**config.mk**
```make
export PLATFORM = ihp-sg13g2
export DESIGN_NAME = prog_clock_divider
export DESIGN_NICKNAME = d
export VERILOG_FILES = /design/src/rtl/prog_clock_divider_pkg.sv /design/src/rtl/prog_clock_divider_channel.sv /design/src/rtl/prog_clock_divider.sv
export SDC_FILE = /design/constraint.sdc
export NUM_CORES = 1
export LEC_CHECK = 0
export BUFFER_PORTS_ARGS = -buffer_cell sg13g2_buf_2
export CORE_AREA = 25 25 303 168
export DETAILED_ROUTE_END_ITERATION = 10
export DIE_AREA = 0 0 328 193
export PLACE_DENSITY_LB_ADDON = 0.08
export SLEW_MARGIN = 10
export SYNTH_ARGS = -nofsm -noshare
export SYNTH_HDL_FRONTEND = slang
export SYNTH_HIERARCHICAL = 1
export SYNTH_SLANG_ARGS = --single-unit
```
**constraint.sdc**
```tcl
create_clock -name clk -period 3.9 [get_ports clk]
set_input_delay 0 -clock clk [delete_from_list [all_inputs] [get_ports clk]]
set_output_delay 0 -clock clk [all_outputs]
set_load 0.005 [all_outputs]
```
**src/rtl/prog_clock_divider_pkg.sv**
```systemverilog
// Shared constants and types for the programmable clock divider.
// Optional feature macro: PROG_CLKDIV_TICK_EN (enables the per-channel tick outputs).
package prog_clock_divider_pkg;

    // Half-period divisor loaded into every channel at reset.
    localparam int DEFAULT_DIV_PKG = 16384;

    // Upper bound on the number of channels one divider instance may carry.
    localparam int MAX_NUM_CH = 16;

    // Counter width the default configuration is built with.
    localparam int PKG_CNT_W = 16;

    // Per-channel state at the default counter width. Each channel keeps the
    // same fields, in this order, at its own parameterised width:
    //   n       active half-period divisor (0 = stopped)
    //   cnt     position within the current half-period
    //   p       pending divisor waiting for the next boundary
    //   f       pending flag
    //   clk_out divided clock level
    typedef struct packed {
        logic [PKG_CNT_W-1:0] n;
        logic [PKG_CNT_W-1:0] cnt;
        logic [PKG_CNT_W-1:0] p;
        logic                 f;
        logic                 clk_out;
    } ch_state_t;

endpackage

```
**src/rtl/prog_clock_divider_channel.sv**
```systemverilog
// One divided-clock channel: half-period counter, pending-divisor handling,
// phase-alignment and an optional registered rising-edge tick.
// Optional feature macro: PROG_CLKDIV_TICK_EN.
module clkdiv_channel
    import prog_clock_divider_pkg::*;
#(
    parameter int CNT_W       = 16,
    parameter int DEFAULT_DIV = DEFAULT_DIV_PKG
) (
    input  logic             clk,
    input  logic             rst,
    input  logic             en,
    input  logic             sync,
    input  logic             we,
    input  logic [CNT_W-1:0] cfg_div,
    output logic             clk_out,
    output logic             tick,
    output logic             cfg_pending
);

    typedef struct packed {
        logic [CNT_W-1:0] n;
        logic [CNT_W-1:0] cnt;
        logic [CNT_W-1:0] p;
        logic             f;
        logic             clk_out;
    } state_t;

    localparam logic [CNT_W-1:0] ONE = CNT_W'(1);
    localparam state_t RST_STATE = '{
        n:       CNT_W'(DEFAULT_DIV),
        cnt:     '0,
        p:       '0,
        f:       1'b0,
        clk_out: 1'b0
    };

    state_t           cur;
    state_t           nxt;
    logic             boundary;
    logic             do_apply;
    logic [CNT_W-1:0] apply_val;

    // Next-state: sync beats counting; a write landing on an apply event
    // bypasses the pending register so the newest value wins.
    always_comb begin
        nxt       = cur;
        boundary  = en && (cur.n != '0) && (cur.cnt == cur.n - ONE);
        do_apply  = we || cur.f;
        apply_val = we ? cfg_div : cur.p;

        if (we) begin
            nxt.p = cfg_div;
            nxt.f = 1'b1;
        end

        if (sync) begin
            nxt.cnt     = '0;
            nxt.clk_out = 1'b0;
            if (do_apply) begin
                nxt.n = apply_val;
                nxt.f = 1'b0;
            end
        end else if (boundary) begin
            nxt.cnt     = '0;
            nxt.clk_out = ~cur.clk_out;
            if (do_apply) begin
                nxt.n = apply_val;
                nxt.f = 1'b0;
                if (apply_val == '0) begin
                    nxt.clk_out = 1'b0;
                end
            end
        end else if (cur.n == '0) begin
            // Stopped channel: a pending value is taken one cycle after its write.
            nxt.cnt     = '0;
            nxt.clk_out = 1'b0;
            if (cur.f) begin
                nxt.n = apply_val;
                nxt.f = 1'b0;
            end
        end else if (en) begin
            nxt.cnt = cur.cnt + ONE;
        end
    end

    // State register with synchronous reset.
    always_ff @(posedge clk) begin
        if (rst) begin
            cur <= RST_STATE;
        end else begin
            cur <= nxt;
        end
    end

    assign clk_out     = cur.clk_out;
    assign cfg_pending = cur.f;

`ifdef PROG_CLKDIV_TICK_EN
    logic tick_q;
    logic tick_nxt;

    // A rise of the divided clock is the only thing that raises tick.
    always_comb begin
        tick_nxt = ~cur.clk_out & nxt.clk_out;
    end

    // Tick register, cleared by reset so a truncated period never pulses.
    always_ff @(posedge clk) begin
        if (rst) begin
            tick_q <= 1'b0;
        end else begin
            tick_q <= tick_nxt;
        end
    end

    assign tick = tick_q;
`else
    assign tick = 1'b0;
`endif

endmodule

```
**src/rtl/prog_clock_divider.sv**
```systemverilog
// Programmable multi-channel clock divider: decodes divisor writes to one of
// NUM_CH independent channels, each producing a 50% duty divided clock.
// Optional feature macro: PROG_CLKDIV_TICK_EN (per-channel rising-edge tick).
module prog_clock_divider
    import prog_clock_divider_pkg::*;
#(
    parameter int NUM_CH      = 2,
    parameter int CNT_W       = 16,
    parameter int DEFAULT_DIV = DEFAULT_DIV_PKG,
    localparam int CH_W       = (NUM_CH > 1) ? $clog2(NUM_CH) : 1
) (
    input  logic              clk,
    input  logic              rst,
    input  logic              en,
    input  logic              sync,
    input  logic              cfg_we,
    input  logic [CH_W-1:0]   cfg_ch,
    input  logic [CNT_W-1:0]  cfg_div,
    output logic [NUM_CH-1:0] clk_out,
    output logic [NUM_CH-1:0] tick,
    output logic [NUM_CH-1:0] cfg_pending
);

    logic [NUM_CH-1:0] ch_we;

    // One channel per index; a write whose cfg_ch matches no index is dropped.
    for (genvar i = 0; i < NUM_CH; i++) begin : g_ch
        assign ch_we[i] = cfg_we && (cfg_ch == CH_W'(i));

        clkdiv_channel #(
            .CNT_W       (CNT_W),
            .DEFAULT_DIV (DEFAULT_DIV)
        ) u_ch (
            .clk         (clk),
            .rst         (rst),
            .en          (en),
            .sync        (sync),
            .we          (ch_we[i]),
            .cfg_div     (cfg_div),
            .clk_out     (clk_out[i]),
            .tick        (tick[i]),
            .cfg_pending (cfg_pending[i])
        );
    end

endmodule

```
* Word-level counts from Yosys, hierarchy flattened
Cells that the tools add are included.
** Word-level totals
- Bits in registers :: 100
- Bits of input ports :: 22
- Output and inout bits :: 6
** Cells by class
- Add/sub/neg operators :: 4
- Equal/unequal tests :: 2
- Multiplexer cells :: 32
- Bitwise logic cells :: 3
- Reduce and logical (&&, ||, !) cells :: 25
** Operator list (number)
- 16-bit two-way mux :: 12
- 32-bit two-way mux :: 4
- 16-bit logical NOT :: 4
- 16-bit by 1-bit adder with 16-bit output (second input constant) :: 2
- 16-bit == test :: 2
- 16-bit nonzero test :: 2
- 16-bit by 1-bit subtractor with 16-bit output (second input constant) :: 2
- 2-bit two-way mux :: 8
- 3-bit nonzero test :: 4
- 1-bit two-way mux :: 8
- 4-bit OR reduction :: 2
- 1-bit logical AND :: 6
- 2-bit AND reduction :: 2
- 2-bit nonzero test :: 2
- 1-bit inverter :: 3
- 1-bit logical OR :: 2
- 2-bit OR reduction :: 1

* Longest topological paths before layout
Gate-level depths: netlist of run 1.
- Depth in word-level cells :: 8
- Gate-level depth with buffers :: 11
- Depth with buffers taken out :: 8

* Modules after synthesis
The synthesis of run 1 kept the hierarchy.
** By module, submodules not included
- clkdiv_channel :: times used 2, cells an instance 302, area an instance 5158.3 µm², sequential area each 2449.4 µm²
- prog_clock_divider :: times used 1, cells an instance 2, area an instance 21.8 µm², sequential area each 0.0 µm²

* Worst setup path after synthesis of run 1
OpenSTA, ideal clock, no wires.
- Path kind :: reg-to-reg
- Start :: register g_ch[0].u_ch/cur[38] (netlist name)
- End :: register g_ch[0].u_ch/cur[35] (netlist name)
- Setup time :: 0.122 ns
- Data arrival time :: 1.589 ns
- Path slack :: 2.189 ns
- Cell stages (with the launch flop) :: 11
- Clock period less this slack :: 1.711 ns
- Cells stage by stage :: dfrbpq_1 or4_2 nor4_2 or3_1 nand4_1 nand2_1 nor2_2 o21ai_1 buf_4 buf_16 mux2_1
** Between the ends
- Word-level cells in the longest chain between the ends :: 5
** RTL lines
- from (decl) :: RTL line prog_clock_divider_channel.sv:38 : state_t cur;
- from (signal assigned) :: RTL line prog_clock_divider_channel.sv:92 : cur <= nxt;
- 16-bit by 1-bit subtractor with 16-bit output / 16-bit nonzero test (equally long branches) :: RTL line prog_clock_divider_channel.sv:48 : boundary = en && (cur.n != '0) && (cur.cnt == cur.n - ONE);
- 16-bit == test / 1-bit logical AND (equally long branches) :: RTL line prog_clock_divider_channel.sv:48
- 1-bit logical AND :: RTL line prog_clock_divider_channel.sv:48
- 3-bit nonzero test (no line) / 32-bit two-way mux (equally long branches)
- 2-bit AND reduction (no line) / 32-bit two-way mux (equally long branches)
Several ways; a longest one is shown, not always the timed one.
A chain may end at the register's enable or synchronous reset.

* Worst setup path in the final report of run 1
- Start :: register g_ch[1].u_ch/cur[34] (netlist name)
- End :: register g_ch[1].u_ch/cur[34] (netlist name)
** Between the ends
- Word-level cells in the longest chain between the ends :: 5
** RTL lines (RTL line)
- from (decl) :: prog_clock_divider_channel.sv:38
- from (signal assigned) :: prog_clock_divider_channel.sv:92
- 16-bit by 1-bit subtractor with 16-bit output / 16-bit nonzero test (equally long branches) :: prog_clock_divider_channel.sv:48
- 16-bit == test / 1-bit logical AND (equally long branches) :: prog_clock_divider_channel.sv:48
- 1-bit logical AND :: prog_clock_divider_channel.sv:48
- 3-bit nonzero test (no line) / 32-bit two-way mux (equally long branches)
- 2-bit AND reduction (no line) / 32-bit two-way mux (equally long branches)
Several ways; a longest one is shown, not always the timed one.

==> results of run 1 <==
per-layer routing:
| layer | up-vias | track usage (%) | part of all wire, % |
|---|---|---|---|
| Metal4 | 0 | 0 | 0.84 |
| Metal5 | - | 0 | 0 |
| Metal2 | 1897 | 9.06 | 46 |
| Metal1 | 2378 | - | - |
| Metal3 | 31 | 8.75 | 53 |
path summary, 6_finish.rpt:
kind / endpoint / slack [ns] / from / cells after the start
worst min-delay path: g_ch[0].u_ch/cur[7]$_SDFFE_PP0P_ / 0.03 / cfg_div[5] / 3
worst max-delay path: g_ch[1].u_ch/cur[34]$_SDFFE_PP0P_ / 1.58 / g_ch[1].u_ch/cur[34]$_SDFFE_PP0P_ / 10
worst min register to register: g_ch[0].u_ch/cur[15]$_SDFFE_PP0P_ / 0.33 / g_ch[0].u_ch/cur[15]$_SDFFE_PP0P_ / 2
worst max register to register: g_ch[1].u_ch/cur[34]$_SDFFE_PP0P_ / 1.58 / g_ch[1].u_ch/cur[34]$_SDFFE_PP0P_ / 10
cell families (layout without fill, tap and decap cells):
kind of cell    after synthesis  count (layout)
xor+xnor                     52              52
compound gates               52              52
flops                       100             100
simple gates                312             312
buf+inv                      42             105
mux                          44              44
other cells                   4             102
critical path, delay by kind of cell (launching register included):
| family | cells | cell delay (ns) |
|---|---|---|
| compound gates | 2 | 0.37 |
| buf+inv | 2 | 0.47 |
| flops | 1 | 0.21 |
| mux | 1 | 0.23 |
| simple gates | 5 | 0.92 |
cells in the mapped netlist (all sizes together) (3+ instances only):
cell and instances:
a21oi 34, and2 3, and3 4, and4 6, buf 28, dfrbpq 100, inv 14, mux2 44
nand2 58, nand2b 34, nand3 20, nand3b 12, nand4 16, nor2 50, nor2b 33, nor3 26
nor4 16, o21ai 12, or2 14, or3 6, or4 14, xnor2 20, xor2 32
final cells by class:
cell class	count	area share (%)
clock buffers	17	6.38
flip-flops and latches	100	40.5
clock inverters	12	0.540
repair buffers	62	4.40
tie cells	102	6.12
inverters	14	0.630
multi-input cells	460	41.4
timing repair:
action,CTS,global route
hold buffers,4,0
endpoints found under the hold margin,4,0
setup buffers,0,0
where the power goes:
group / switching [mW] / internal (mW) / total (mW)
Clock: 0.335 / 0.638 / 0.975
Combinational: 0.0898 / 0.0673 / 0.157
Sequential: 0.0124 / 1.42 / 1.43
Total: 0.437 / 2.12 / 2.56
flip-flops by register name (all words and copies together) (netlist names):
name                   flops
g_ch.u_ch/cfg_pending      2
g_ch.u_ch/cur             96
g_ch.u_ch/clk_out          2
through the flow:
step	hold WS (ns)	setup WS, ns
after global placement	0.139	1.53
after CTS	0.000480	1.47
after floorplan	0.0585	2.19
after global routing	0.0167	1.29
after detailed placement	0.139	1.49
final	0.0267	1.58
==> summary.txt, run 1 <==
STA
  – Final min period: 2.32 ns
  – Achievable Freq: 431 MHz
  – Final period util: 59.5%
  – Final hold vios: 0
  – Max-fanout violation count: 1
  – RSZ-0062 raised after global routing: false
  – Pins Over Slew Limit: 0
  – TNS Setup: 0 ns
  – Worst slew pin tran: 0.382 ns
  – Final setup fails: 0
  – Slew HR: 84.8%
  – Final setup skew: 0.00468 ns

GRT
  – First-pass GRT wire length: 31,500 um
  – Largest net degree at the start of global routing: 17
  – Initial antenna violation count: 0
  – Grt total ovfl: 0
  – Number of global-route vias before repair: 4,641
  – Gr usage total: 4.46%

Drt
  – Routed WL per cell: 26.4 um
  – WL final: 20,200 um
  – WL Metal3: 10,800 um
  – Vias: 4,306
  – 1st-pass router iterations: 4
  – Via/cell ratio: 5.61
  – Metal4 wire length: 170 um
  – Iter 0 DRT Violations: 131
  – Metal2 wire length: 9250 um
  – DRT antenna net count: 0
  – # DRC: 0

Synth
  – Simple-Gate Fraction of Synth Area: 28.4%
  – Ys flop type: dfrbpq_1
  – Yosys reg bits: 100
  – Main combinational cell family by area after synthesis: simple AND/OR/NAND/NOR gates
  – Register area share after synthesis: 47.4%
  – Compound-Gate Fraction of Synth Area: 4.77%
  – Yosys synthesis warning count: 5
  – Mux cell area share after synthesis: 7.97%
  – Synth top area share: 47.4%
  – Synth cell types: 38
  – Mapped Area: 10,300 um^2
  – XOR/XNOR share of the synthesized area: 7.30%
  – Synth top area cells: dfrbpq_1 47%, mux2_1 5.3%, xor2_1 4.5%
  – Largest area contributor in the netlist: dfrbpq_1
  – Syn Area/Cell: 17.1 um^2
  – Syn Inst Count: 606

Placement
  – Dpl cell area: 11,200 um^2
  – Port bufs: 25
  – GPL Wtd Cong: 0.456
  – HPWL after DPL: 16,100 um
  – Placed insts: 734

Clocking
  – CTS tree: built
  – Clock Sinks: 100
  – CTS clk-pin slew, worst paths: 0.03 ns
  – Clock latency on the worst-skew pair: 0.22 ns
  – Root Buffer Master: buf_16
  – Number of H-tree levels: 4
  – Resized Gates After CTS: 0
  – Clock Path Buffers: 2
  – CTS buffer count: 17

Floorplanning
  – Core ar.: 38,800 um^2
  – Die H: 193 um
  – Tap cells: 0
  – I/O pin cnt: 28
  – Row cnt: 37
  – Die extent in x: 328 um
  – Starting Density: 26.6%
  – Die Area: 63,300 um^2

Layout
  – Post-Layout Cell Count: 767
  – P&R area growth vs syn: 17.0%
  – Share of cells above drive strength 1: 8.74%
  – # fillers: 2,579
  – Most frequent cells in the layout: 100 x dfrbpq_1, 100 x tiehi, 58 x nand2_1
  – Multi-input logic area: 5010 um^2
  – Reg area: 4900 um^2
  – Final core occ: 31.2%
  – Final nets: 779
  – Antenna cell count: 0
  – Final instance area: 12,100 um^2

Critical path
  – Worst Setup Start Kind: flop
  – Crit path cell chain: or4_1, buf_1, nor4_2, a221oi_1, nand3b_1, nand2_1, nor2_2, o21ai_1, buf_1, mux2_2
  – Crit path DAT: 2.43 ns
  – CP Capture Type: flop
  – Required @ worst endpoint: 4.01 ns
  – Cell with the most instances on the worst path: buf_1
  – Crit path max fanout: 8
  – Max stage delay on crit path: 0.35 ns
  – Slowest cell on crit path: nor4_2
  – WS Path Type: flop to flop

Pwr
  – Pwr Total: 2.56 mW
  – Leakage: 1720 nW
  – Power per cell area: 212 nW/um^2
  – Max VDD drop: 5.75 mV

Run status
  – Violated checks: max-fanout violations
  – Status: complete, but fails checks

Job
  – Max Cap Viol: 0

Min path
  – Hold Path Class: primary input to flop
Power figures use the tool's default switching activity.
==> inputs of run 2 (changes only) <==
- clock period: 3.9 -> 1.92 ns (I/O delays scaled with it)
==> summary.txt, run 2 (synthesis gave the netlist of run 1 again) <==
Placement
  – Dpl ws: -0.0606 ns
  – Port bufs: 25
  – Dpl cell area: 11,600 um^2
  – HPWL after DPL: 17,300 um
  – GPL Wtd Cong: 0.456

STA
  – Pins Over Slew Limit: 0
  – Achievable Freq: 535 MHz
  – Final hold vios: 0
  – Final setup fails: 0
  – Slew HR: 89.8%
  – Final setup skew: 0.00526 ns
  – Worst setup margin: 0.0505 ns
  – Max-fanout violation count: 1
  – Final period util: 97.4%
  – Worst slew pin tran: 0.256 ns
  – RSZ-0062 raised after global routing: true
  – Hold slack: 0.0343 ns
  – Final min period: 1.87 ns

Drt
  – WL final: 21,600 um
  – # DRC: 0
  – Iter 0 DRT Violations: 162
  – DRT antenna net count: 0
  – Metal2 wire length: 10,000 um
  – WL Metal3: 11,400 um
  – Max Used Layer: Metal4
  – Routed WL per cell: 26.5 um
  – Via/cell ratio: 5.45
  – Vias: 4,436
  – 1st-pass router iterations: 4
  – Metal4 wire length: 190 um

Critical path
  – Cell with the most instances on the worst path: buf_2
  – WS Path Type: flop to flop
  – Required @ worst endpoint: 2.02 ns
  – Crit path max fanout: 8
  – Slowest cell on crit path: or4_2
  – Crit path cell chain: or4_2, buf_1, nor3_2, mux2_1, nand3b_1, nand4_1, buf_2, nor2_2, o21ai_1, buf_2, buf_8, mux2_2
  – Worst Setup Start Kind: flop
  – Max stage delay on crit path: 0.26 ns
  – Crit path DAT: 1.97 ns
  – CP Capture Type: flop

Floorplanning
  – Row cnt: 37
  – Core ar.: 38,800 um^2
  – Die extent in x: 328 um
  – I/O pin cnt: 28
  – Die H: 193 um
  – Tap cells: 0
  – Starting Density: 26.6%
  – Die Area: 63,300 um^2

Clocking
  – Number of H-tree levels: 4
  – CTS buffer count: 17
  – CTS clk-pin slew, worst paths: 0.03 ns
  – Clock Sinks: 100
  – CTS tree: built
  – Clock latency on the worst-skew pair: 0.22 ns
  – Clock Path Buffers: 2
  – Root Buffer Master: buf_16

GRT
  – Initial antenna violation count: 0
  – Largest net degree at the start of global routing: 17
  – Gr usage total: 4.67%
  – Grt total ovfl: 0
  – First-pass GRT wire length: 33,200 um
  – Number of global-route vias before repair: 4,816

Layout
  – Most frequent cells in the layout: 100 x dfrbpq_1, 100 x tiehi, 58 x buf_1
  – Final core occ: 32.8%
  – Final nets: 826
  – Max FFs per register: 96
  – P&R area growth vs syn: 23.3%
  – Final instance area: 12,700 um^2
  – Largest register by flop count: g_ch.u_ch/cur
  – Share of cells above drive strength 1: 13.3%
  – Antenna cell count: 0

Run status
  – Violated checks: max-fanout violations
  – Status: complete, but fails checks

Pwr
  – Max VDD drop: 8.18 mV
  – Power per cell area: 415 nW/um^2
  – Leakage: 1690 nW
  – Pwr Total: 5.28 mW

Job
  – Max Cap Viol: 0

Min path
  – Hold Path Class: primary input to flop
==> run 2: final cells by class <==
cell class / instances / area (um^2)
fillers: 2540 / 26100
multi-input cells: 460 / 5070
flip-flops and latches: 100 / 4900
repair buffers: 109 / 1120
clock buffers: 17 / 771
tie cells: 102 / 740
inverters: 14 / 76.2
clock inverters: 12 / 65.3
==> run 2: path summary, 6_finish.rpt <==
check	from	to	slack (ns)	cells past startpoint
worst max-delay path	g_ch[0].u_ch/cur[40]$_SDFFE_PP0P_	g_ch[0].u_ch/cur[34]$_SDFFE_PP0P_	0.05	12
worst min register to register	g_ch[0].u_ch/cur[15]$_SDFFE_PP0P_	g_ch[0].u_ch/cur[15]$_SDFFE_PP0P_	0.33	2
worst max register to register	g_ch[0].u_ch/cur[40]$_SDFFE_PP0P_	g_ch[0].u_ch/cur[34]$_SDFFE_PP0P_	0.05	12
worst min-delay path	cfg_div[5]	g_ch[0].u_ch/cur[7]$_SDFFE_PP0P_	0.03	3
==> run 2: where the power goes <==
group,switching [mW],internal [mW]
logic,0.209,0.187
registers,0.0217,2.88
clock network,0.689,1.30
total,0.920,4.36
==> run 2: routing by layer <==
metal	up-vias	global-route usage [%]
Metal2	1938	9.74
Metal4	0	0
Metal5	-	0
Metal3	32	8.98
Metal1	2466	-
==> run 2: repair_timing <==
item | CTS | global route
hold buffers | 4 | 0
setup buffers | 1 | 9
pin swaps | 2 | 28
gates resized for setup | 2 | 27
endpoints found under the setup margin | 22 | 65
endpoints found under the hold margin | 6 | 0
==> run 2: per-stage QoR <==
| stage | TNS, ns | cells |
|---|---|---|
| global route | -3.39 | 814 |
| CTS | -0.000768 | 806 |
| global placement | -0.271 | 772 |
| finish | 0 | 814 |
| floorplan | 0 | 704 |
| detailed placement | -0.677 | 772 |
==> run 2: worst max-delay path: cells and delay by family (launching register included) <==
family,cells,cell delay (ns)
mux,2,0.37
flops,1,0.17
simple gates,5,0.63
compound gates,1,0.13
buf+inv,4,0.47
==> inputs of run 3 (changes only) <==
- MAX_ROUTING_LAYER: default -> Metal4
==> summary.txt, run 3 (synthesis gave the netlist of run 1 again) <==
Run status
  – Status: complete, but fails checks
  – Violated checks: max-fanout violations

Layout
  – # fillers: 2,540
  – P&R area growth vs syn: 23.3%
  – Post-Layout Cell Count: 814
  – Final instance area: 12,700 um^2
  – Largest register by flop count: g_ch.u_ch/cur
  – Reg area: 4900 um^2
  – Multi-input logic area: 5070 um^2
  – Antenna cell count: 0
  – Max FFs per register: 96
  – Final core occ: 32.8%
  – Share of cells above drive strength 1: 13.3%
  – Final nets: 826
  – Most frequent cells in the layout: 100 x dfrbpq_1, 100 x tiehi, 58 x buf_1

Critical path
  – Crit path max fanout: 8
  – Crit path DAT: 1.97 ns
  – CP Capture Type: flop
  – Worst Setup Start Kind: flop
  – WS Path Type: flop to flop
  – Required @ worst endpoint: 2.02 ns
  – Reg2Reg Depth: 12

GRT
  – Grt total ovfl: 0
  – First-pass GRT wire length: 33,300 um
  – Largest net degree at the start of global routing: 17
  – Number of global-route vias before repair: 4,832
  – Gr usage total: 6.48%
  – Initial antenna violation count: 0

Placement
  – Placed insts: 772
  – Dpl cell area: 11,600 um^2
  – Dpl ws: -0.0606 ns
  – Port bufs: 25
  – GPL Wtd Cong: 0.557
  – HPWL after DPL: 17,300 um

STA
  – RSZ-0062 raised after global routing: true
  – Slew HR: 87.4%
  – Hold slack: 0.0324 ns
  – Achievable Freq: 537 MHz
  – Final setup fails: 0
  – Worst slew pin tran: 0.315 ns
  – Final hold vios: 0
  – Max-fanout violation count: 1
  – Worst setup margin: 0.0569 ns
  – Final min period: 1.86 ns
  – Final setup skew: 0.00449 ns
  – Pins Over Slew Limit: 0
  – TNS Setup: 0 ns
  – Final period util: 97.0%

Clocking
  – Clock latency on the worst-skew pair: 0.22 ns
  – CTS buffer count: 17
  – Clock Sinks: 100
  – CTS tree: built
  – Clock Path Buffers: 2
  – Number of H-tree levels: 4
  – Root Buffer Master: buf_16
  – CTS clk-pin slew, worst paths: 0.03 ns

Floorplanning
  – Die extent in x: 328 um
  – Core ar.: 38,800 um^2
  – I/O pin cnt: 28
  – Starting Density: 26.6%
  – Die H: 193 um
  – Die Area: 63,300 um^2
  – Row cnt: 37
  – Tap cells: 0

Drt
  – Metal4 wire length: 193 um
  – # DRC: 0
  – DRT antenna net count: 0
  – WL final: 21,700 um
  – 1st-pass router iterations: 4
  – Metal2 wire length: 10,100 um
  – Routed WL per cell: 26.6 um
  – Vias: 4,469
  – WL Metal3: 11,400 um
  – Via/cell ratio: 5.49
  – Max Used Layer: Metal4
  – Iter 0 DRT Violations: 193

Pwr
  – Max VDD drop: 8.25 mV
  – Power per cell area: 415 nW/um^2
  – Leakage: 1690 nW
  – Pwr Total: 5.29 mW

Min path
  – Worst hold stages: 3
  – Hold Path Class: primary input to flop

Job
  – Max Cap Viol: 0
==> run 3: worst max-delay path, cell delays in order (launching register included) <==
cell and delay (ns):
dfrbpq_1 0.17, or4_2 0.26, buf_1 0.13, nor3_2 0.16, nand4_1 0.15, nand3b_1 0.08
nand4_1 0.13, buf_2 0.13, o21ai_1 0.10, o21ai_1 0.09, buf_2 0.11, buf_8 0.09
mux2_2 0.14
==> run 3: what timing repair did <==
item                                   4_1_cts  5_1_grt
setup buffers                                1        9
hold buffers                                 4        0
endpoints found under the hold margin        6        0
pin swaps                                    2       28
gates resized for setup                      2       27
setup endpoints to repair                   22       65
==> run 3: cell type report <==
type                       count  area share (%)
multi-input combinational    460            39.8
sequential                   100            38.4
timing repair buffer         109            8.77
clock buffer                  17            6.05
tie                          102            5.81
inverter                      14           0.598
clock inverter                12           0.513
==> run 3: path summary, 6_finish.rpt <==
kind	start	endpoint	slack [ns]
worst min-delay path	cfg_div[9]	g_ch[0].u_ch/cur[11]$_SDFFE_PP0P_	0.03
worst min register to register	g_ch[0].u_ch/cur[15]$_SDFFE_PP0P_	g_ch[0].u_ch/cur[15]$_SDFFE_PP0P_	0.33
worst max-delay path	g_ch[0].u_ch/cur[40]$_SDFFE_PP0P_	g_ch[0].u_ch/cur[34]$_SDFFE_PP0P_	0.06
worst max register to register	g_ch[0].u_ch/cur[40]$_SDFFE_PP0P_	g_ch[0].u_ch/cur[34]$_SDFFE_PP0P_	0.06
==> run 3: metal layers <==
| metal | GRT usage (%) | vias up |
|---|---|---|
| Metal3 | 8.98 | 35 |
| Metal2 | 9.73 | 1970 |
| Metal5 | - | - |
| Metal1 | - | 2464 |
| Metal4 | 0 | 0 |
==> run 3: report_power, final <==
| group | internal (mW) | switching, mW |
|---|---|---|
| clock network | 1.30 | 0.696 |
| registers | 2.88 | 0.0216 |
| logic | 0.187 | 0.209 |
